===== src/rtl/ps2_pkg.sv =====
// rtl/ps2_pkg.sv - shared types and constants for the PS/2 keyboard receiver
// Contents: deframer state encoding, frame geometry, default parameter values,
// and the odd-parity helper used when parity checking is compiled in.
package ps2_pkg;

  typedef enum logic [1:0] {
    IDLE   = 2'd0,
    DATA   = 2'd1,
    PARITY = 2'd2,
    STOP   = 2'd3
  } ps2_state_e;

  // start + 8 data + parity + stop
  localparam int PS2_FRAME_BITS = 11;

  localparam int DEF_FIFO_DEPTH  = 8;
  localparam int DEF_FILTER_LEN  = 4;
  localparam int DEF_TIMEOUT_CYC = 10000;

  // Odd parity: data plus parity bit must hold an odd number of ones.
  function automatic logic odd_parity_ok(input logic [7:0] data, input logic par);
    return ^{data, par};
  endfunction

endpackage


===== src/rtl/ps2_kbd_rx_if.sv =====
// rtl/ps2_kbd_rx_if.sv - CPU-side read port of the PS/2 keyboard receiver
// Signals: ps2_rd (read strobe, from bus decoder), key_scan (FIFO head byte),
// ps2_ready (FIFO non-empty), overflow (sticky drop flag), frame_err (pulse).
// master = bus decoder side, slave = receiver side.
interface ps2_kbd_rx_if;
  logic       ps2_rd;
  logic [7:0] key_scan;
  logic       ps2_ready;
  logic       overflow;
  logic       frame_err;

  modport master (output ps2_rd, input key_scan, ps2_ready, overflow, frame_err);
  modport slave  (input ps2_rd, output key_scan, ps2_ready, overflow, frame_err);
endinterface


===== src/rtl/ps2_sync_filter.sv =====
// rtl/ps2_sync_filter.sv - 2-FF synchronizer, glitch filter and falling-edge pulse
// Ports: clk, rst (async, active high), raw_i (asynchronous line),
// fall_o (one-cycle pulse when the filtered level goes 1 -> 0).
module ps2_sync_filter #(
  parameter int FILTER_LEN = 4
) (
  input  logic clk,
  input  logic rst,
  input  logic raw_i,
  output logic fall_o
);

  localparam int CW = $clog2(FILTER_LEN) + 1;

  logic [1:0]    sync_q;
  logic          level_q, level_d;
  logic          prev_q;
  logic [CW-1:0] cnt_q, cnt_d;

  // cnt_q counts consecutive samples that disagree with the accepted level;
  // the level flips only once FILTER_LEN such samples have been seen in a row.
  always_comb begin
    level_d = level_q;
    cnt_d   = '0;
    if (sync_q[1] != level_q) begin
      if (cnt_q == CW'(FILTER_LEN - 1)) begin
        level_d = sync_q[1];
      end else begin
        cnt_d = cnt_q + CW'(1);
      end
    end
  end

  always_ff @(posedge clk or posedge rst) begin
    if (rst) begin
      sync_q  <= 2'b11;
      level_q <= 1'b1;
      prev_q  <= 1'b1;
      cnt_q   <= '0;
    end else begin
      sync_q  <= {sync_q[0], raw_i};
      level_q <= level_d;
      prev_q  <= level_q;
      cnt_q   <= cnt_d;
    end
  end

  assign fall_o = prev_q & ~level_q;

endmodule


===== src/rtl/ps2_kbd_rx.sv =====
// rtl/ps2_kbd_rx.sv - PS/2 keyboard deframer with scan-code FIFO
// Ports: clk, rst (async, active high), ps2_clk / ps2_data (raw connector
// lines), bus (ps2_kbd_rx_if.slave: ps2_rd in; key_scan, ps2_ready,
// overflow, frame_err out).
// Build option: PS2_KBD_RX_PARITY_CHECK_EN enables rejection of bad parity.
module ps2_kbd_rx
  import ps2_pkg::*;
#(
  parameter int FIFO_DEPTH  = DEF_FIFO_DEPTH,
  parameter int FILTER_LEN  = DEF_FILTER_LEN,
  parameter int TIMEOUT_CYC = DEF_TIMEOUT_CYC
) (
  input  logic         clk,
  input  logic         rst,
  input  logic         ps2_clk,
  input  logic         ps2_data,
  ps2_kbd_rx_if.slave  bus
);

  localparam int AW        = $clog2(FIFO_DEPTH);
  localparam int TW        = $clog2(TIMEOUT_CYC + 1);
  localparam int DATA_BITS = PS2_FRAME_BITS - 3;

  logic       fall;
  logic [1:0] data_sync_q;
  logic       data_s;

  ps2_state_e    state_q, state_d;
  logic [2:0]    bit_cnt_q, bit_cnt_d;
  logic [7:0]    shift_q, shift_d;
  logic          parity_q, parity_d;
  logic [TW-1:0] tmo_q, tmo_d;
  logic          push_q, push_d;
  logic          frame_err_q, frame_err_d;
  logic          parity_ok;

  logic [7:0]    mem [FIFO_DEPTH];
  logic [AW:0]   wr_ptr_q, wr_ptr_d, rd_ptr_q, rd_ptr_d;
  logic          rd_q;
  logic          pop, pop_eff, push_eff, empty, full;
  logic [7:0]    key_scan_q, head_d;
  logic          ready_q, overflow_q, overflow_d;

  ps2_sync_filter #(.FILTER_LEN(FILTER_LEN)) u_clk_filt (
    .clk    (clk),
    .rst    (rst),
    .raw_i  (ps2_clk),
    .fall_o (fall)
  );

  assign data_s = data_sync_q[1];

`ifdef PS2_KBD_RX_PARITY_CHECK_EN
  assign parity_ok = odd_parity_ok(shift_q, parity_q);
`else
  assign parity_ok = 1'b1;
`endif

  always_comb begin
    state_d     = state_q;
    bit_cnt_d   = bit_cnt_q;
    shift_d     = shift_q;
    parity_d    = parity_q;
    push_d      = 1'b0;
    frame_err_d = 1'b0;
    tmo_d       = (state_q == IDLE || fall) ? '0 : tmo_q + TW'(1);

    if (state_q != IDLE && !fall && tmo_q == TW'(TIMEOUT_CYC)) begin
      state_d     = IDLE;
      frame_err_d = 1'b1;
      shift_d     = '0;
      tmo_d       = '0;
    end else if (fall) begin
      unique case (state_q)
        IDLE: begin
          if (!data_s) begin
            state_d   = DATA;
            bit_cnt_d = '0;
          end else begin
            frame_err_d = 1'b1;
          end
        end
        DATA: begin
          shift_d   = {data_s, shift_q[7:1]};
          bit_cnt_d = bit_cnt_q + 3'd1;
          if (bit_cnt_q == 3'(DATA_BITS - 1)) state_d = PARITY;
        end
        PARITY: begin
          parity_d = data_s;
          state_d  = STOP;
        end
        STOP: begin
          if (data_s && parity_ok) push_d = 1'b1;
          else                     frame_err_d = 1'b1;
          state_d = IDLE;
        end
        default: state_d = IDLE;
      endcase
    end
  end

  // The pushed byte is taken from shift_q, which stays stable in IDLE until
  // the next start bit, far later than the one-cycle push delay.
  always_comb begin
    pop      = bus.ps2_rd & ~rd_q;
    empty    = (wr_ptr_q == rd_ptr_q);
    full     = ((wr_ptr_q - rd_ptr_q) == (AW+1)'(FIFO_DEPTH));
    pop_eff  = pop & ~empty;
    push_eff = push_q & (~full | pop_eff);
    wr_ptr_d = wr_ptr_q + (AW+1)'(push_eff);
    rd_ptr_d = rd_ptr_q + (AW+1)'(pop_eff);
    // Bypass the write when the new head is the slot being written this cycle.
    head_d = (push_eff && wr_ptr_q[AW-1:0] == rd_ptr_d[AW-1:0]) ? shift_q
                                                                : mem[rd_ptr_d[AW-1:0]];
    overflow_d = overflow_q;
    if (pop_eff)                overflow_d = 1'b0;
    else if (push_q && full)    overflow_d = 1'b1;
  end

  always_ff @(posedge clk) begin
    if (push_eff) mem[wr_ptr_q[AW-1:0]] <= shift_q;
  end

  always_ff @(posedge clk or posedge rst) begin
    if (rst) begin
      state_q     <= IDLE;
      bit_cnt_q   <= '0;
      shift_q     <= '0;
      parity_q    <= 1'b0;
      tmo_q       <= '0;
      push_q      <= 1'b0;
      frame_err_q <= 1'b0;
      data_sync_q <= 2'b11;
      rd_q        <= 1'b0;
      wr_ptr_q    <= '0;
      rd_ptr_q    <= '0;
      key_scan_q  <= '0;
      ready_q     <= 1'b0;
      overflow_q  <= 1'b0;
    end else begin
      state_q     <= state_d;
      bit_cnt_q   <= bit_cnt_d;
      shift_q     <= shift_d;
      parity_q    <= parity_d;
      tmo_q       <= tmo_d;
      push_q      <= push_d;
      frame_err_q <= frame_err_d;
      data_sync_q <= {data_sync_q[0], ps2_data};
      rd_q        <= bus.ps2_rd;
      wr_ptr_q    <= wr_ptr_d;
      rd_ptr_q    <= rd_ptr_d;
      key_scan_q  <= (wr_ptr_d == rd_ptr_d) ? 8'h00 : head_d;
      ready_q     <= (wr_ptr_d != rd_ptr_d);
      overflow_q  <= overflow_d;
    end
  end

  assign bus.key_scan  = key_scan_q;
  assign bus.ps2_ready = ready_q;
  assign bus.overflow  = overflow_q;
  assign bus.frame_err = frame_err_q;

endmodule


===== src/flat_wrapper.sv =====
// flat-port wrapper written by rule: the top's interface ports become plain ports
module ps2_kbd_rx_flat import ps2_pkg::*;
#(
  parameter int FIFO_DEPTH  = DEF_FIFO_DEPTH,
  parameter int FILTER_LEN  = DEF_FILTER_LEN,
  parameter int TIMEOUT_CYC = DEF_TIMEOUT_CYC
)
  (clk, rst, ps2_clk, ps2_data, bus_ps2_rd, bus_key_scan, bus_ps2_ready, bus_overflow, bus_frame_err);
  ps2_kbd_rx_if bus_i ();
  input  logic clk;
  input  logic rst;
  input  logic ps2_clk;
  input  logic ps2_data;
  input wire logic [$bits(bus_i.ps2_rd)-1:0] bus_ps2_rd;
  output wire logic [$bits(bus_i.key_scan)-1:0] bus_key_scan;
  output wire logic [$bits(bus_i.ps2_ready)-1:0] bus_ps2_ready;
  output wire logic [$bits(bus_i.overflow)-1:0] bus_overflow;
  output wire logic [$bits(bus_i.frame_err)-1:0] bus_frame_err;
  assign bus_i.ps2_rd = bus_ps2_rd;
  assign bus_key_scan = bus_i.key_scan;
  assign bus_ps2_ready = bus_i.ps2_ready;
  assign bus_overflow = bus_i.overflow;
  assign bus_frame_err = bus_i.frame_err;
  ps2_kbd_rx #(.FIFO_DEPTH(FIFO_DEPTH), .FILTER_LEN(FILTER_LEN), .TIMEOUT_CYC(TIMEOUT_CYC)) u_core (.clk(clk), .rst(rst), .ps2_clk(ps2_clk), .ps2_data(ps2_data), .bus(bus_i));
endmodule

===== config.mk =====
export PLATFORM = ihp-sg13g2
export DESIGN_NAME = ps2_kbd_rx_flat
export DESIGN_NICKNAME = d
export VERILOG_FILES = /design/src/rtl/ps2_pkg.sv /design/src/rtl/ps2_kbd_rx_if.sv /design/src/rtl/ps2_sync_filter.sv /design/src/rtl/ps2_kbd_rx.sv /design/src/flat_wrapper.sv
export SDC_FILE = /design/constraint.sdc
export NUM_CORES = 1
export LEC_CHECK = 0
export BUFFER_PORTS_ARGS = -buffer_cell sg13g2_buf_4
export CAP_MARGIN = 15
export CELL_PAD_IN_SITES_DETAIL_PLACEMENT = 0
export CELL_PAD_IN_SITES_GLOBAL_PLACEMENT = 2
export CORE_ASPECT_RATIO = 0.8
export CORE_MARGIN = 18
export CORE_UTILIZATION = 30
export CTS_CLUSTER_DIAMETER = 30
export DETAILED_ROUTE_END_ITERATION = 16
export PLACE_DENSITY = 0.67
export SYNTH_ARGS = -nofsm -noshare
export SYNTH_HDL_FRONTEND = slang
export SYNTH_HIERARCHICAL = 1
export SYNTH_SLANG_ARGS = --single-unit

===== constraint.sdc =====
create_clock -name clk -period 1.95 [get_ports clk]
set_clock_uncertainty 0.05 [all_clocks]
set_input_delay 0.585 -clock clk [delete_from_list [all_inputs] [get_ports clk]]
set_output_delay 0.585 -clock clk [all_outputs]
set_load 0.01 [all_outputs]

## Yosys cells after proc, flatten, opt, wreduce, memory -nomap -nowiden

Memory sizes are Yosys's and may differ from the RTL's.
Index checks and enable logic that the tools add are counted.

- Input bits: 5
- Output and inout port bits: 11
- Bits in writable memories: 64
- Memories: 1
- Logic and storage cells: 93
- Register bits: 57

- Mux-type cells: 28
- Eq/ne operators: 15
- Bitwise logic cells: 10
- Reduce and logical (&&, ||, !) cells: 16
- $add $sub $neg: 6

Memory list:

| name | words | bits a word | read ports | clocked after memory_dff | write ports | RTL line | text |
|---|---|---|---|---|---|---|---|
| u_core.mem | 8 | 8 | 1 | 0 | 1 | ps2_kbd_rx.sv:37 | `logic [7:0] mem [FIFO_DEPTH];` |

Operators with widths:

| kind | number |
|---|---|
| 2-to-1 mux 8 bit | 5 |
| 2-to-1 mux 14 bit | 2 |
| adder 14 x 1 -> 14 bit, second input constant | 1 |
| equality test 14 bit, second input constant | 1 |
| 2-to-1 mux 1 bit | 11 |
| nonzero test 2 bit | 5 |
| 2-to-1 mux 3 bit | 3 |
| adder 4 x 1 -> 4 bit | 2 |
| equality test 4 bit | 2 |
| 2-to-1 mux 2 bit | 4 |
| case mux 2 bit (4 select lines) | 1 |
| adder 3 x 1 -> 3 bit, second input constant | 2 |
| case mux 3 bit (2 select lines) | 1 |
| NOT 1 bit | 5 |
| AND 1 bit | 4 |
| equality test 2 bit, second input constant | 2 |
| equality test 4 bit, second input constant | 1 |
| logical AND 1 bit | 4 |
| inequality test 4 bit | 1 |
| AND reduction 2 bit | 2 |
| AND reduction 4 bit | 1 |
| subtractor 4 bit | 1 |
| equality test 3 x 2 -> 1 bit, second input constant | 1 |
| equality test 3 bit | 1 |
| 12 further kinds | 12 |

## Logic depth before layout (Yosys ltp)

Gate-level depths: netlist of the first run.

- Word-level depth: 8
- Gate-level depth with buffers: 13
- Mapped depth without buffers: 9

## Modules after synthesis

Netlist of the first run, hierarchy kept.

Modules (own cells, without submodules):

| module | sequential area each (um^2) | area each (um^2) | cells an instance | instances |
|---|---|---|---|---|
| ps2_kbd_rx | 5,584.7 | 10,424.7 | 570 | 1 |
| ps2_sync_filter | 342.9 | 460.9 | 19 | 1 |

## Worst setup path after synthesis of the first run

Ideal clock, no wire load.

- Path kind: input port to flip-flop
- Start: input port bus_ps2_rd
- End: register u_core.key_scan_q[0] (netlist: u_core/bus.key_scan[0])
- Library setup time: 0.124 ns
- Data required time: 1.776 ns
- Path slack: 0.097 ns
- Arrival: 1.680 ns
- Cell stages on the path: 9
- Buffers on the path: 1
- Cells stage by stage: nor2b_2 -> nand3_1 -> nor3_1 -> xnor2_1 -> and2_1 -> a221oi_1 -> a22oi_1 -> buf_8 -> a21oi_1

- Longest elaborated chain between the ends: 7
- Elaborated cells between the ends (all ways): 12
- Those cells by class: add/sub: 2; eq/ne: 2; mux: 2; bitwise: 4; reduce/logical: 1; memory: 1

RTL lines:

| item | RTL line | text |
|---|---|---|
| start: declaration | flat_wrapper.sv:14 | `input wire logic [$bits(bus_i.ps2_rd)-1:0] bus_ps2_rd;` |
| AND 1 bit (*) | ps2_kbd_rx.sv:105 | `pop = bus.ps2_rd & ~rd_q;` |
| AND 1 bit (*) | ps2_kbd_rx.sv:108 | `pop_eff = pop & ~empty;` |
| branches (longest 4 deep; another with memory (8 x 8 bit)) | -- |  |
| 2-to-1 mux 8 bit (*) | ps2_kbd_rx.sv:152 | `key_scan_q <= (wr_ptr_d == rd_ptr_d) ? 8'h00 : head_d;` |
| end signal: assignment | ps2_kbd_rx.sv:152 |  |
| end: declaration | ps2_kbd_rx.sv:41 | `logic [7:0] key_scan_q, head_d;` |

Every way passes the cells marked *.
A chain may end at the register's enable or synchronous reset.

## Final worst setup path of the first run

- Start: register u_core.rd_ptr_q[3]
- End: memory u_core.mem[4][2]

- Longest elaborated chain between the ends: 7
- Elaborated cells between the ends (all ways): 10
- Those cells by class: add/sub: 1; eq/ne: 2; mux: 2; bitwise: 5

RTL lines:

| item | RTL line | text |
|---|---|---|
| start: declaration | ps2_kbd_rx.sv:38 | `logic [AW:0] wr_ptr_q, wr_ptr_d, rd_ptr_q, rd_ptr_d;` |
| start signal: assignment | ps2_kbd_rx.sv:151 | `rd_ptr_q <= rd_ptr_d;` |
| subtractor 4 bit or equality test 4 bit (tied branches) | ps2_kbd_rx.sv:107, ps2_kbd_rx.sv:106 |  |
| equality test 4 bit or NOT 1 bit (tied branches) | ps2_kbd_rx.sv:107, ps2_kbd_rx.sv:108 |  |
| NOT 1 bit or AND 1 bit (tied branches) | ps2_kbd_rx.sv:109, ps2_kbd_rx.sv:108 |  |
| bitwise OR 1 bit (*) | ps2_kbd_rx.sv:109 | `push_eff = push_q & (~full \| pop_eff);` |
| AND 1 bit (*) | ps2_kbd_rx.sv:109 |  |
| 2-to-1 mux 1 bit (*) | ps2_kbd_rx.sv:121 | `if (push_eff) mem[wr_ptr_q[AW-1:0]] <= shift_q;` |
| 2-to-1 mux 1 bit (not written as such) (*) | ps2_kbd_rx.sv:121 |  |
| end: declaration | ps2_kbd_rx.sv:37 |  |

Every way passes the cells marked *; elsewhere a longest branch is shown, timed or not.

==> metrics.txt, run 1 <==
# TYPE chip_impl_metric gauge
chip_impl_metric{name="timing_max_transition_violations_final",unit=""} 0
chip_impl_metric{name="netlist-cell-type-count",unit=""} 33
chip_impl_metric{name="p_comb_share",unit="%"} 21.2
chip_impl_metric{name="tapCellCount",unit=""} 0
chip_impl_metric{name="pwr-share-seq",unit="%"} 42.7
chip_impl_metric{name="cp.arrival",unit="ns"} 2.02
chip_impl_metric{name="drt-wirelength-per-cell",unit="µm"} 26.4
chip_impl_metric{name="avgViaCountPerCell",unit=""} 5.98
chip_impl_metric{name="total_leakage_power",unit="nW"} 1450
chip_impl_metric{name="gr_usage_total",unit="%"} 5.39
chip_impl_metric{name="routed-via-count",unit=""} 4549
chip_impl_info{name="synth_comb_area_leader",value="simple AND/OR/NAND/NOR gates"} 1
chip_impl_metric{name="power.net_switching",unit="mW"} 2.28
chip_impl_metric{name="final-hold-violation-count",unit=""} 0
chip_impl_metric{name="placed_cell_area",unit="µm²"} 11900
chip_impl_info{name="path_class",value="flip-flop to flip-flop"} 1
chip_impl_metric{name="required",unit="ns"} 2.15
chip_impl_info{name="failed_checks",value="fanout limit"} 1
chip_impl_metric{name="row_count",unit=""} 44
chip_impl_metric{name="minimum_clock_period_after_layout",unit="ns"} 1.82
chip_impl_metric{name="synth-xor-area-share",unit="%"} 3.47
chip_impl_metric{name="postSynthRegisterBits",unit=""} 121
chip_impl_metric{name="number_of_global_route_vias_before_repair",unit=""} 4874
chip_impl_metric{name="gp_congestion",unit=""} 0.453
chip_impl_metric{name="synthToLayoutAreaGrowth",unit="%"} 24.1
chip_impl_metric{name="num_io_pins",unit=""} 16
chip_impl_metric{name="timing.final.crit_share",unit="%"} 93.5
chip_impl_metric{name="drt-metal2-wl",unit="µm"} 9940
chip_impl_metric{name="floorplan.die.width",unit="µm"} 249
chip_impl_metric{name="postRouteAntennaNets",unit=""} 0
chip_impl_metric{name="irDropWorstVdd",unit="mV"} 6.48
chip_impl_metric{name="slew_headroom",unit="%"} 80.6
chip_impl_metric{name="worst_pin_slew",unit="ns"} 0.485
chip_impl_metric{name="clk_pin_slew",unit="ns"} 0.02
chip_impl_metric{name="route.metal4.wl",unit="µm"} 212
chip_impl_metric{name="power.share.clock",unit="%"} 36.1
chip_impl_metric{name="synth_compound_gate_area_share",unit="%"} 9.14
chip_impl_metric{name="die_y",unit="µm"} 206
chip_impl_metric{name="fp.dieArea",unit="µm²"} 51400
chip_impl_metric{name="worst_skew_pair.late_latency",unit="ns"} 0.37
chip_impl_metric{name="drt_first_pass_iters",unit=""} 4
chip_impl_metric{name="metal3_length",unit="µm"} 9980
chip_impl_metric{name="post_route_cells_drive_above_1_share",unit="%"} 12.5
chip_impl_metric{name="crit_fanout",unit=""} 8
chip_impl_metric{name="grt_start_max_net_pins",unit=""} 17
chip_impl_metric{name="fanout_violations",unit=""} 1
chip_impl_metric{name="antenna_cells_inserted",unit=""} 0
chip_impl_metric{name="internal_power",unit="mW"} 7.17
chip_impl_metric{name="syn-instance-count",unit=""} 589
chip_impl_metric{name="count_of_buffers_inserted_at_the_top_level_ports",unit=""} 15
chip_impl_metric{name="fmax",unit="MHz"} 548
chip_impl_metric{name="final_net_count",unit=""} 761
chip_impl_metric{name="globalRouteOverflowTotal",unit=""} 0
chip_impl_metric{name="grt_first_pass_wirelength",unit="µm"} 31700
chip_impl_info{name="final_common_cell",value="sg13g2_dfrbpq_1"} 1
chip_impl_metric{name="syn-cell-area",unit="µm²"} 10900
chip_impl_metric{name="ctsLongestPathBuffers",unit=""} 3
chip_impl_info{name="most-common-layout-cells",value="sg13g2_dfrbpq_1, sg13g2_mux2_1, sg13g2_tiehi"} 1
chip_impl_info{name="setup_repair_after_global_routing_missed_its_margin",value="no"} 1
chip_impl_info{name="run_status",value="finished, violations left"} 1
chip_impl_info{name="cts_tree",value="done"} 1
chip_impl_metric{name="core-area",unit="µm²"} 35400
chip_impl_metric{name="clock_sink_count",unit=""} 121
chip_impl_metric{name="layout.cell_area.non_filler",unit="µm²"} 13500
chip_impl_metric{name="fin_ws",unit="ns"} 0.126
chip_impl_metric{name="core_utilization_of_the_finished_layout",unit="%"} 38.2
chip_impl_metric{name="seq_area_frac_synth",unit="%"} 54.5
chip_impl_metric{name="yosysWarningCount",unit=""} 5
chip_impl_metric{name="initial_core_util",unit="%"} 30.8
chip_impl_metric{name="maximum_capacitance_violations",unit=""} 0
chip_impl_metric{name="muxShareOfSynthArea",unit="%"} 11.2
chip_impl_metric{name="place_worst_setup_slack",unit="ns"} -0.0819
chip_impl_metric{name="hpwl",unit="µm"} 14700
chip_impl_metric{name="power.density_cell_area",unit="nW/µm²"} 699
chip_impl_metric{name="synth_simple_gate_area_share",unit="%"} 15.9
chip_impl_metric{name="cts_made_buffers",unit=""} 49
chip_impl_info{name="cts.root.buffer_cell",value="sg13g2_buf_8"} 1
chip_impl_metric{name="synth_area_per_cell",unit="µm²"} 18.5
chip_impl_metric{name="iteration_0_drc_count_of_the_detailed_router",unit=""} 202
chip_impl_metric{name="cts_max_level",unit=""} 5
chip_impl_metric{name="drt_drc_violations_left",unit=""} 0
chip_impl_metric{name="antenna_found_initial",unit=""} 0
chip_impl_info{name="crit_path_start_kind",value="flip-flop"} 1
chip_impl_metric{name="drt_wl_total",unit="µm"} 20100
chip_impl_info{name="hold_path_class",value="flip-flop to flip-flop"} 1
chip_impl_info{name="setup.worst_path.end_class",value="flip-flop"} 1
chip_impl_metric{name="power_switching_share",unit="%"} 24.1
chip_impl_metric{name="timing.final.setup_violations",unit=""} 0
[power by group through the flow]
stage	clock network, mW	logic [mW]	registers (mW)
after floorplan	0	1.33	3.96
after global placement	0	2.00	4.06
after detailed placement	0	2.01	4.07
after CTS	3.45	2.02	4.04
after global routing	3.59	2.25	4.07
final	3.41	2.00	4.03
[per-stage QoR]
stage	setup TNS, ns	hold slack, ns	instances	power [mW]
2_1_floorplan	0	0.134	652	5.29
4_1_cts	0	0.140	758	9.51
6_report	0	0.142	761	9.45
5_1_grt	0	0.143	761	9.91
3_5_place_dp	-0.680	0.134	702	6.07
3_3_place_gp	-0.240	0.136	702	6.06
[cell families after synthesis]
family          after synthesis
simple gates                197
flops                       121
compound gates               95
buf+inv                      82
mux                          67
xor+xnor                     26
other cells                   1
[final timing paths]
check | start | end | slack [ns] | cells after the start
worst min-delay path | u_core/u_clk_filt/sync_q[0] | u_core/u_clk_filt/sync_q[1] | 0.14 | 0
worst max-delay path | u_core/rd_ptr_q[3] | u_core/mem[4][2] | 0.13 | 10
worst max register to register | u_core/rd_ptr_q[3] | u_core/mem[4][2] | 0.13 | 10
min in group asynchronous | rst | u_core/u_clk_filt/level_q | 0.53 | 2
max in group asynchronous | rst | u_core/rd_q | 0.95 | 3
worst min register to register | u_core/u_clk_filt/sync_q[0] | u_core/u_clk_filt/sync_q[1] | 0.14 | 0
[final cells by class]
class,count,area [µm²]
timing repair buffer,98,1050
multi-input combinational,385,4320
tie,64,464
inverter,37,201
clock inverter,7,38.1
fill,2168,21900
clock buffer,49,1500
sequential,121,5930
[repair_timing]
action	4_1_cts	5_1_grt
setup buffers	0	3
endpoints found under the setup margin	0	31
gates resized for setup	0	2
hold buffers	0	0
[sequential cells by signal, summed over array words and instances, names as in the netlist]
register                   count
u_core/data_sync_q             2
u_core/rd_q                    1
u_core/u_clk_filt/sync_q       2
u_core/rd_ptr_q                4
u_core/bus.key_scan            8
u_core/bus.frame_err           1
u_core/tmo_q                  14
u_core/mem                    64
u_core/shift_q                 8
u_core/bus.ps2_ready           1
u_core/bit_cnt_q               3
u_core/push_q                  1
u_core/u_clk_filt/prev_q       1
u_core/wr_ptr_q                4
u_core/u_clk_filt/cnt_q        3
u_core/state_q                 2
u_core/bus.overflow            1
u_core/u_clk_filt/level_q      1
[worst max-delay path: stages (launching register included)]
cell and delay [ns]:
sg13g2_dfrbpq_1 0.19, sg13g2_xnor2_1 0.21, sg13g2_a22oi_1 0.15, sg13g2_nand4_1 0.17, sg13g2_nand4_1 0.09, sg13g2_buf_2 0.11, sg13g2_nand2_1 0.14, sg13g2_buf_2 0.14
sg13g2_nor3_1 0.15, sg13g2_buf_8 0.14, sg13g2_mux2_1 0.16
[cell usage after synthesis]
library cell	number	area, µm²
sg13g2_a21o_1	9	114
sg13g2_a21oi_1	20	181
sg13g2_a221oi_1	11	160
sg13g2_a22oi_1	23	250
sg13g2_and2_1	6	54.4
sg13g2_and3_1	4	50.8
sg13g2_and4_1	2	29.0
sg13g2_buf_1	24	174
sg13g2_buf_2	13	118
sg13g2_buf_4	5	72.6
sg13g2_buf_8	3	70.8
sg13g2_dfrbpq_1	121	5930
sg13g2_inv_1	37	201
sg13g2_mux2_1	67	1220
sg13g2_nand2_1	52	377
sg13g2_nand2b_1	33	299
sg13g2_nand3_1	16	145
sg13g2_nand3b_1	2	25.4
sg13g2_nand4_1	14	152
sg13g2_nor2_1	34	247
sg13g2_nor2_2	1	10.9
sg13g2_nor2b_1	3	27.2
sg13g2_nor2b_2	1	12.7
sg13g2_nor3_1	15	136
sg13g2_nor3_2	1	16.3
sg13g2_nor4_1	6	65.3
sg13g2_o21ai_1	32	290
sg13g2_or2_1	4	36.3
sg13g2_or3_1	2	25.4
sg13g2_or4_1	1	14.5
sg13g2_tiehi	1	7.26
sg13g2_xnor2_1	18	261
sg13g2_xor2_1	8	116
[per-layer routing]
layer	up-vias	part of all wire (%)	global-route usage [%]
Metal1	2394	-	-
Metal2	2111	49	11.8
Metal3	44	50	9.81
Metal4	0	1.1	0.0941
Metal5	-	0	0
Note: power is estimated with default switching activity, not from simulation.
==> run 2: changes to the inputs <==
==> constraint.sdc (replaced) <==
create_clock -name clk -period 2.35 [get_ports clk]
set_clock_uncertainty 0.05 [all_clocks]
set_input_delay 0.705 -clock clk [delete_from_list [all_inputs] [get_ports clk]]
set_output_delay 0.705 -clock clk [all_outputs]
set_load 0.01 [all_outputs]
==> run 2 against run 1 <==
Effect of this change: wire length fell by 2.3%; sequential share of layout area up 1.4 points; sequential cell count stayed put; critical path depth is 3 lower; die area unchanged; the flow still finishes with violations (fanout limit); combinational power fell by 26%; utilization decreased by 1.2 points; critical path type unchanged; maximum frequency is 14% lower; final area fell by 3.1%; power down 19%; sequential power shrank 17%.
==> metrics.txt, run 2 (same netlist as run 1, synthesis figures left out) <==
# TYPE chip_impl_metric gauge
chip_impl_info{name="run_status",value="finished, violations left"} 1
chip_impl_info{name="failed_checks",value="fanout limit"} 1
chip_impl_metric{name="timing.final.crit_share",unit="%"} 89.7
chip_impl_metric{name="worst_pin_slew",unit="ns"} 0.800
chip_impl_metric{name="hpwl",unit="µm"} 14300
chip_impl_metric{name="fp.dieArea",unit="µm²"} 51400
chip_impl_metric{name="dp.cells",unit=""} 676
chip_impl_metric{name="gp_congestion",unit=""} 0.463
chip_impl_metric{name="postRouteAntennaNets",unit=""} 0
chip_impl_metric{name="post_route_cells_drive_above_1_share",unit="%"} 9.70
chip_impl_metric{name="drt_wl_total",unit="µm"} 19700
chip_impl_info{name="setup_repair_after_global_routing_missed_its_margin",value="no"} 1
chip_impl_metric{name="die_y",unit="µm"} 206
chip_impl_metric{name="total_negative_setup_slacks",unit="ns"} 0
chip_impl_metric{name="final-hold-violation-count",unit=""} 0
chip_impl_metric{name="maximum_capacitance_violations",unit=""} 0
chip_impl_metric{name="fmax",unit="MHz"} 474
chip_impl_metric{name="number_of_global_route_vias_before_repair",unit=""} 4679
chip_impl_metric{name="antenna_found_initial",unit=""} 0
chip_impl_metric{name="timing.final.setup_violations",unit=""} 0
chip_impl_info{name="crit_path_start_kind",value="flip-flop"} 1
chip_impl_metric{name="clk_pin_slew",unit="ns"} 0.02
chip_impl_metric{name="grt_first_pass_wirelength",unit="µm"} 30700
chip_impl_metric{name="fanout_violations",unit=""} 1
chip_impl_metric{name="routed-via-count",unit=""} 4348
chip_impl_metric{name="initial_core_util",unit="%"} 30.8
chip_impl_metric{name="irDropWorstVdd",unit="mV"} 7.61
chip_impl_metric{name="layout.cell_area.non_filler",unit="µm²"} 13100
chip_impl_metric{name="final_net_count",unit=""} 732
chip_impl_metric{name="largest_register_ffs",unit=""} 64
chip_impl_metric{name="gr_usage_total",unit="%"} 5.23
chip_impl_metric{name="grt_use_metal3",unit="%"} 9.84
chip_impl_metric{name="placed_cell_area",unit="µm²"} 11500
chip_impl_metric{name="cts_made_buffers",unit=""} 49
chip_impl_metric{name="ctsLongestPathBuffers",unit=""} 3
chip_impl_metric{name="final_cells",unit=""} 732
chip_impl_info{name="path_class",value="flip-flop to flip-flop"} 1
chip_impl_metric{name="cts_max_level",unit=""} 5
chip_impl_metric{name="area_of_combinational_cells_with_multiple_inputs",unit="µm²"} 4320
chip_impl_metric{name="cp.arrival",unit="ns"} 2.29
chip_impl_info{name="grt_max_usage_layer",value="Metal2"} 1
chip_impl_metric{name="post_cts_hold_buffer_count",unit=""} 0
chip_impl_metric{name="globalRouteOverflowTotal",unit=""} 0
chip_impl_metric{name="slew_headroom",unit="%"} 68.1
chip_impl_metric{name="number_of_buffers_added_for_setup_after_cts",unit=""} 0
chip_impl_metric{name="synthToLayoutAreaGrowth",unit="%"} 20.3
chip_impl_metric{name="drt-wirelength-per-cell",unit="µm"} 26.9
chip_impl_metric{name="postCtsResizedCells",unit=""} 0
chip_impl_info{name="most-common-layout-cells",value="sg13g2_dfrbpq_1, sg13g2_mux2_1, sg13g2_tiehi"} 1
chip_impl_metric{name="tapCellCount",unit=""} 0
chip_impl_info{name="cts_tree",value="done"} 1
chip_impl_metric{name="grtUsagemetal2",unit="%"} 11.2
chip_impl_metric{name="antenna_cells_inserted",unit=""} 0
chip_impl_metric{name="iteration_0_drc_count_of_the_detailed_router",unit=""} 134
chip_impl_metric{name="required",unit="ns"} 2.54
chip_impl_metric{name="power.density_cell_area",unit="nW/µm²"} 586
chip_impl_metric{name="core-area",unit="µm²"} 35400
chip_impl_metric{name="count_of_buffers_inserted_at_the_top_level_ports",unit=""} 15
chip_impl_metric{name="drt_first_pass_iters",unit=""} 4
chip_impl_metric{name="filler_cell_count",unit=""} 2216
chip_impl_metric{name="metal4_usage",unit="%"} 0
chip_impl_info{name="setup.worst_path.end_class",value="flip-flop"} 1
chip_impl_metric{name="num_io_pins",unit=""} 16
chip_impl_info{name="final_common_cell",value="sg13g2_dfrbpq_1"} 1
chip_impl_metric{name="minimum_clock_period_after_layout",unit="ns"} 2.11
chip_impl_metric{name="avgViaCountPerCell",unit=""} 5.94
chip_impl_metric{name="worst_skew_pair.late_latency",unit="ns"} 0.37
chip_impl_metric{name="row_count",unit=""} 44
chip_impl_metric{name="crit_fanout",unit=""} 8
chip_impl_metric{name="floorplan.die.width",unit="µm"} 249
chip_impl_info{name="hold_path_class",value="flip-flop to flip-flop"} 1
chip_impl_metric{name="grt_start_max_net_pins",unit=""} 17
chip_impl_metric{name="report.power.total",unit="mW"} 7.67
chip_impl_info{name="cts.root.buffer_cell",value="sg13g2_buf_8"} 1
chip_impl_metric{name="fin_ws",unit="ns"} 0.241
chip_impl_metric{name="drt_drc_violations_left",unit=""} 0
chip_impl_metric{name="timing_max_transition_violations_final",unit=""} 0
chip_impl_metric{name="total_leakage_power",unit="nW"} 1470
chip_impl_metric{name="register_area",unit="µm²"} 5930
chip_impl_metric{name="clock_sink_count",unit=""} 121
chip_impl_metric{name="place_worst_setup_slack",unit="ns"} -0.0670
## run 2: worst paths after layout
| path | start | endpoint | slack [ns] | cells past startpoint |
|---|---|---|---|---|
| setup / recovery | u_core/rd_ptr_q[0] | u_core/mem[2][6] | 0.24 | 7 |
| hold / removal | u_core/data_sync_q[0] | u_core/data_sync_q[1] | 0.14 | 0 |
| setup reg to reg | u_core/rd_ptr_q[0] | u_core/mem[2][6] | 0.24 | 7 |
| hold reg to reg | u_core/data_sync_q[0] | u_core/data_sync_q[1] | 0.14 | 0 |
| max in group asynchronous | rst | u_core/bus.ps2_ready | 1.13 | 4 |
| min in group asynchronous | rst | u_core/u_clk_filt/level_q | 0.65 | 2 |
## run 2: worst max-delay path, stage by stage (launching register included)
cell and delay (ns):
sg13g2_dfrbpq_1 0.27, sg13g2_nand2b_1 0.14, sg13g2_o21ai_1 0.12, sg13g2_nand4_1 0.18, sg13g2_nand4_1 0.13, sg13g2_nand2_1 0.14
sg13g2_nor3_1 0.66, sg13g2_mux2_1 0.30
## run 2: power by group
| group | switching (mW) | internal (mW) |
|---|---|---|
| clock network | 0.803 | 2.02 |
| registers | 0.183 | 3.18 |
| logic | 0.883 | 0.602 |
| total | 1.87 | 5.80 |
## run 2: layout make-up
class                           count  share of cell area [%]
Multi-Input combinational cell    385                    33.0
Tie cell                           64                    3.55
Sequential cell                   121                    45.3
Timing Repair Buffer               69                    4.85
Clock inverter                      7                   0.291
Inverter                           37                    1.54
Clock buffer                       49                    11.5
## run 2: routing by layer
layer / up-vias / routed length, µm
Metal1: 2342 / -
Metal2: 1972 / 9360
Metal3: 34 / 10100
Metal4: 0 / 172
Metal5: - / 0
## run 2: metrics by stage
step / hold slack [ns] / util [%]
5_1_grt: 0.145 / 37.0
6_report: 0.142 / 37.0
4_1_cts: 0.144 / 37.0
3_5_place_dp: 0.140 / 32.6
2_1_floorplan: 0.134 / -
3_3_place_gp: 0.136 / 32.6
==> run 3: changes to the inputs <==
--- a/config.mk
+++ b/config.mk
@@ -5,6 +5,7 @@
 export SDC_FILE = /design/constraint.sdc
 export NUM_CORES = 1
 export LEC_CHECK = 0
+export ABC_AREA = 1
 export BUFFER_PORTS_ARGS = -buffer_cell sg13g2_buf_4
 export CAP_MARGIN = 15
 export CELL_PAD_IN_SITES_DETAIL_PLACEMENT = 0
@@ -14,7 +15,7 @@
 export CORE_UTILIZATION = 30
 export CTS_CLUSTER_DIAMETER = 30
 export DETAILED_ROUTE_END_ITERATION = 16
-export PLACE_DENSITY = 0.67
+export PLACE_DENSITY = 0.7
 export SYNTH_ARGS = -nofsm -noshare
 export SYNTH_HDL_FRONTEND = slang
 export SYNTH_HIERARCHICAL = 1
==> run 3 against run 2 <==
Effect of this change: the flow still finishes with violations (fanout limit); first-iteration DRC count up 26%; count of clock-buffer cells in the layout unchanged; sequential share of layout area rose by 0.50 points; register-to-register slack better by 0.14 ns; combinational power down 3%; global-route usage rose by 0.34 points; final cell count increased by 14%; synthesized cell count is 14% higher; power increased by 1.1%; sequential cell count stayed put; die area decreased by 2.4%; critical path type unchanged; highest routed layer is now Metal5.
==> metrics.txt, run 3 <==
# TYPE chip_impl_metric gauge
chip_impl_metric{name="ctsLongestPathBuffers",unit=""} 3
chip_impl_metric{name="synthToLayoutAreaGrowth",unit="%"} 22.4
chip_impl_metric{name="number_of_buffers_added_for_setup_after_cts",unit=""} 0
chip_impl_metric{name="syn-cell-area",unit="µm²"} 10600
chip_impl_metric{name="fanout_violations",unit=""} 1
chip_impl_metric{name="slew_headroom",unit="%"} 83.4
chip_impl_metric{name="globalRouteOverflowTotal",unit=""} 0
chip_impl_metric{name="grtUsagemetal2",unit="%"} 12.5
chip_impl_info{name="most-common-layout-cells",value="sg13g2_nand2_1, sg13g2_dfrbpq_1, sg13g2_nand3_1"} 1
chip_impl_metric{name="minimum_clock_period_after_layout",unit="ns"} 1.96
chip_impl_metric{name="seq_area_frac_synth",unit="%"} 56.0
chip_impl_metric{name="drt_drc_violations_left",unit=""} 0
chip_impl_info{name="cp_top_family",value="simple AND/OR/NAND/NOR gates"} 1
chip_impl_metric{name="cts_max_level",unit=""} 5
chip_impl_info{name="crit_chain",value="inv_1, nand2_2, nand2_2, nor2_2, inv_1, a21oi_1, nand3_1, nand3_1, nor2_1, nand2_1, nand2_2, nand2_1, nand2_1, nor2_2, buf_8, nor3_1"} 1
chip_impl_metric{name="clk_pin_slew",unit="ns"} 0.02
chip_impl_info{name="synth_largest_area_cell",value="sg13g2_dfrbpq_1"} 1
chip_impl_metric{name="drt-wirelength-per-cell",unit="µm"} 24.5
chip_impl_metric{name="postRouteAntennaNets",unit=""} 0
chip_impl_metric{name="row_count",unit=""} 44
chip_impl_metric{name="timing.final.setup_violations",unit=""} 0
chip_impl_metric{name="power.density_cell_area",unit="nW/µm²"} 599
chip_impl_metric{name="number_of_global_route_vias_before_repair",unit=""} 4956
chip_impl_metric{name="grt_first_pass_wirelength",unit="µm"} 32100
chip_impl_metric{name="critical-path-max-stage-delay",unit="ns"} 0.27
chip_impl_info{name="synthMostInstantiatedCell",value="sg13g2_nand2_1"} 1
chip_impl_metric{name="largest_register_ffs",unit=""} 64
chip_impl_info{name="setup_repair_after_global_routing_missed_its_margin",value="no"} 1
chip_impl_metric{name="crit_fanout",unit=""} 8
chip_impl_metric{name="final-hold-violation-count",unit=""} 0
chip_impl_metric{name="clock_sink_count",unit=""} 121
chip_impl_metric{name="filler_cell_count",unit=""} 2228
chip_impl_metric{name="yosysWarningCount",unit=""} 5
chip_impl_metric{name="avgViaCountPerCell",unit=""} 5.76
chip_impl_metric{name="gr_usage_total",unit="%"} 5.57
chip_impl_metric{name="ff2ff_setup_slack",unit="ns"} 0.39
chip_impl_info{name="cts.root.buffer_cell",value="sg13g2_buf_8"} 1
chip_impl_metric{name="total_negative_setup_slacks",unit="ns"} 0
chip_impl_info{name="failed_checks",value="fanout limit"} 1
chip_impl_info{name="synth_top_flop_cell",value="sg13g2_dfrbpq_1"} 1
chip_impl_metric{name="die_y",unit="µm"} 204
chip_impl_metric{name="grt_use_metal3",unit="%"} 10.0
chip_impl_info{name="ys_top_cells_by_count",value="sg13g2_nand2_1, sg13g2_dfrbpq_1, sg13g2_nand3_1"} 1
chip_impl_metric{name="routed-via-count",unit=""} 4798
chip_impl_metric{name="fp.dieArea",unit="µm²"} 50200
chip_impl_info{name="grt_max_usage_layer",value="Metal2"} 1
chip_impl_metric{name="gp_congestion",unit=""} 0.455
chip_impl_metric{name="total_leakage_power",unit="nW"} 1440
chip_impl_metric{name="post_cts_hold_buffer_count",unit=""} 0
chip_impl_metric{name="hpwl",unit="µm"} 15200
chip_impl_metric{name="floorplan.die.width",unit="µm"} 246
chip_impl_metric{name="metal4_usage",unit="%"} 0.0524
chip_impl_info{name="run_status",value="finished, violations left"} 1
chip_impl_metric{name="drt_wl_total",unit="µm"} 20400
chip_impl_metric{name="tapCellCount",unit=""} 0
chip_impl_metric{name="crit_buf_inv",unit=""} 3
chip_impl_metric{name="cts_made_buffers",unit=""} 49
chip_impl_metric{name="postCtsResizedCells",unit=""} 0
chip_impl_metric{name="timing.final.crit_share",unit="%"} 83.6
chip_impl_metric{name="timing_max_transition_violations_final",unit=""} 0
chip_impl_metric{name="irDropWorstVdd",unit="mV"} 19.4
chip_impl_metric{name="timing.hold.ws",unit="ns"} 0.142
chip_impl_metric{name="initial_core_util",unit="%"} 30.4
chip_impl_metric{name="final_net_count",unit=""} 833
chip_impl_metric{name="antenna_found_initial",unit=""} 0
chip_impl_metric{name="iteration_0_drc_count_of_the_detailed_router",unit=""} 169
chip_impl_metric{name="grt_start_max_net_pins",unit=""} 17
chip_impl_metric{name="antenna_cells_inserted",unit=""} 0
chip_impl_info{name="hold_path_class",value="flip-flop to flip-flop"} 1
chip_impl_metric{name="syn-instance-count",unit=""} 671
chip_impl_metric{name="core_utilization_of_the_finished_layout",unit="%"} 37.2
chip_impl_metric{name="drt_first_pass_iters",unit=""} 4
chip_impl_metric{name="maximum_capacitance_violations",unit=""} 0
chip_impl_info{name="path_class",value="flip-flop to flip-flop"} 1
chip_impl_info{name="setup.worst_path.end_class",value="flip-flop"} 1
chip_impl_metric{name="core-area",unit="µm²"} 34800
chip_impl_metric{name="worst_pin_slew",unit="ns"} 0.415
chip_impl_info{name="final_common_cell",value="sg13g2_nand2_1"} 1
chip_impl_info{name="crit_path_top_delay_cell",value="sg13g2_dfrbpq_1"} 1
chip_impl_metric{name="synth_area_per_cell",unit="µm²"} 15.8
chip_impl_metric{name="postSynthRegisterBits",unit=""} 121
chip_impl_metric{name="required",unit="ns"} 2.55
chip_impl_metric{name="post-synth-top-area-fraction",unit="%"} 56.0
chip_impl_metric{name="count_of_buffers_inserted_at_the_top_level_ports",unit=""} 15
chip_impl_metric{name="post_route_cells_drive_above_1_share",unit="%"} 12.8
chip_impl_metric{name="num_io_pins",unit=""} 16
chip_impl_metric{name="netlist-cell-type-count",unit=""} 26
chip_impl_metric{name="register_area",unit="µm²"} 5930
chip_impl_metric{name="fmax",unit="MHz"} 509
chip_impl_info{name="crit_path_start_kind",value="flip-flop"} 1
chip_impl_metric{name="area_of_combinational_cells_with_multiple_inputs",unit="µm²"} 3930
chip_impl_info{name="synthTopCellsByArea",value="sg13g2_dfrbpq_1, sg13g2_nand2_1, sg13g2_nand3_1"} 1
chip_impl_metric{name="worst_skew_pair.late_latency",unit="ns"} 0.37
chip_impl_info{name="cts_tree",value="done"} 1
chip_impl_metric{name="cp.arrival",unit="ns"} 2.16
run 3: cell count changes after synthesis, moves of 12 or more:
cell and delta:
sg13g2_nor2b_1 +13, sg13g2_nor2_1 +40, sg13g2_mux2_1 -67, sg13g2_nand3_1 +76
sg13g2_nand2_1 +75, sg13g2_buf_1 -18, sg13g2_nand2_2 +15, sg13g2_o21ai_1 +12
sg13g2_xnor2_1 -15, sg13g2_a21oi_1 +20, sg13g2_inv_1 +15, sg13g2_a22oi_1 -22
sg13g2_nand2b_1 -32
run 3: cell families after synthesis:
kind of cell | count (synthesis) | synth area share, %
compound gates | 85 | 7.31
other cells | 1 | 0.0686
xor+xnor | 7 | 0.960
flops | 121 | 56.0
simple gates | 368 | 28.9
buf+inv | 89 | 6.77
run 3: power breakdown:
group / switching (mW) / internal [mW]
Clock: 0.782 / 2.02
Combinational: 0.914 / 0.534
Sequential: 0.167 / 3.33
run 3: path summary, 6_finish.rpt:
| check | cells after the start | endpoint | startpoint |
|---|---|---|---|
| worst max-delay path | 16 | u_core/bus.key_scan[7] | u_core/wr_ptr_q[0] |
| worst min-delay path | 0 | u_core/data_sync_q[1] | u_core/data_sync_q[0] |
| worst max register to register | 16 | u_core/bus.key_scan[7] | u_core/wr_ptr_q[0] |
| worst min register to register | 0 | u_core/data_sync_q[1] | u_core/data_sync_q[0] |
| max in group asynchronous | 4 | u_core/tmo_q[2] | rst |
| min in group asynchronous | 2 | u_core/u_clk_filt/cnt_q[0] | rst |
run 3: area by class of cell:
cell class / instances / area share, %
clock buffer: 49 / 11.6
clock inverter: 7 / 0.294
inverter: 54 / 2.30
multi-input combinational: 460 / 30.3
sequential: 121 / 45.8
tie: 64 / 3.59
timing repair buffer: 78 / 6.09
run 3: metrics by stage:
step | cell area [µm²] | std cells | power (mW) | setup WS, ns
after global placement | 11400 | 777 | 4.98 | 0.000605
after global routing | 12900 | 833 | 8.14 | 0.203
after floorplan | 11000 | 734 | 4.48 | 0.429
final | 12900 | 833 | 7.75 | 0.386
after CTS | 12900 | 833 | 7.82 | 0.371
after detailed placement | 11400 | 777 | 4.99 | 0.0121
run 3: routing by layer:
layer,part of all wire [%],vias to the layer above,routed length (µm)
Metal1,-,2544,-
Metal2,49,2195,9960
Metal3,50,53,10100
Metal4,1.4,6,279
Metal5,0.054,-,11
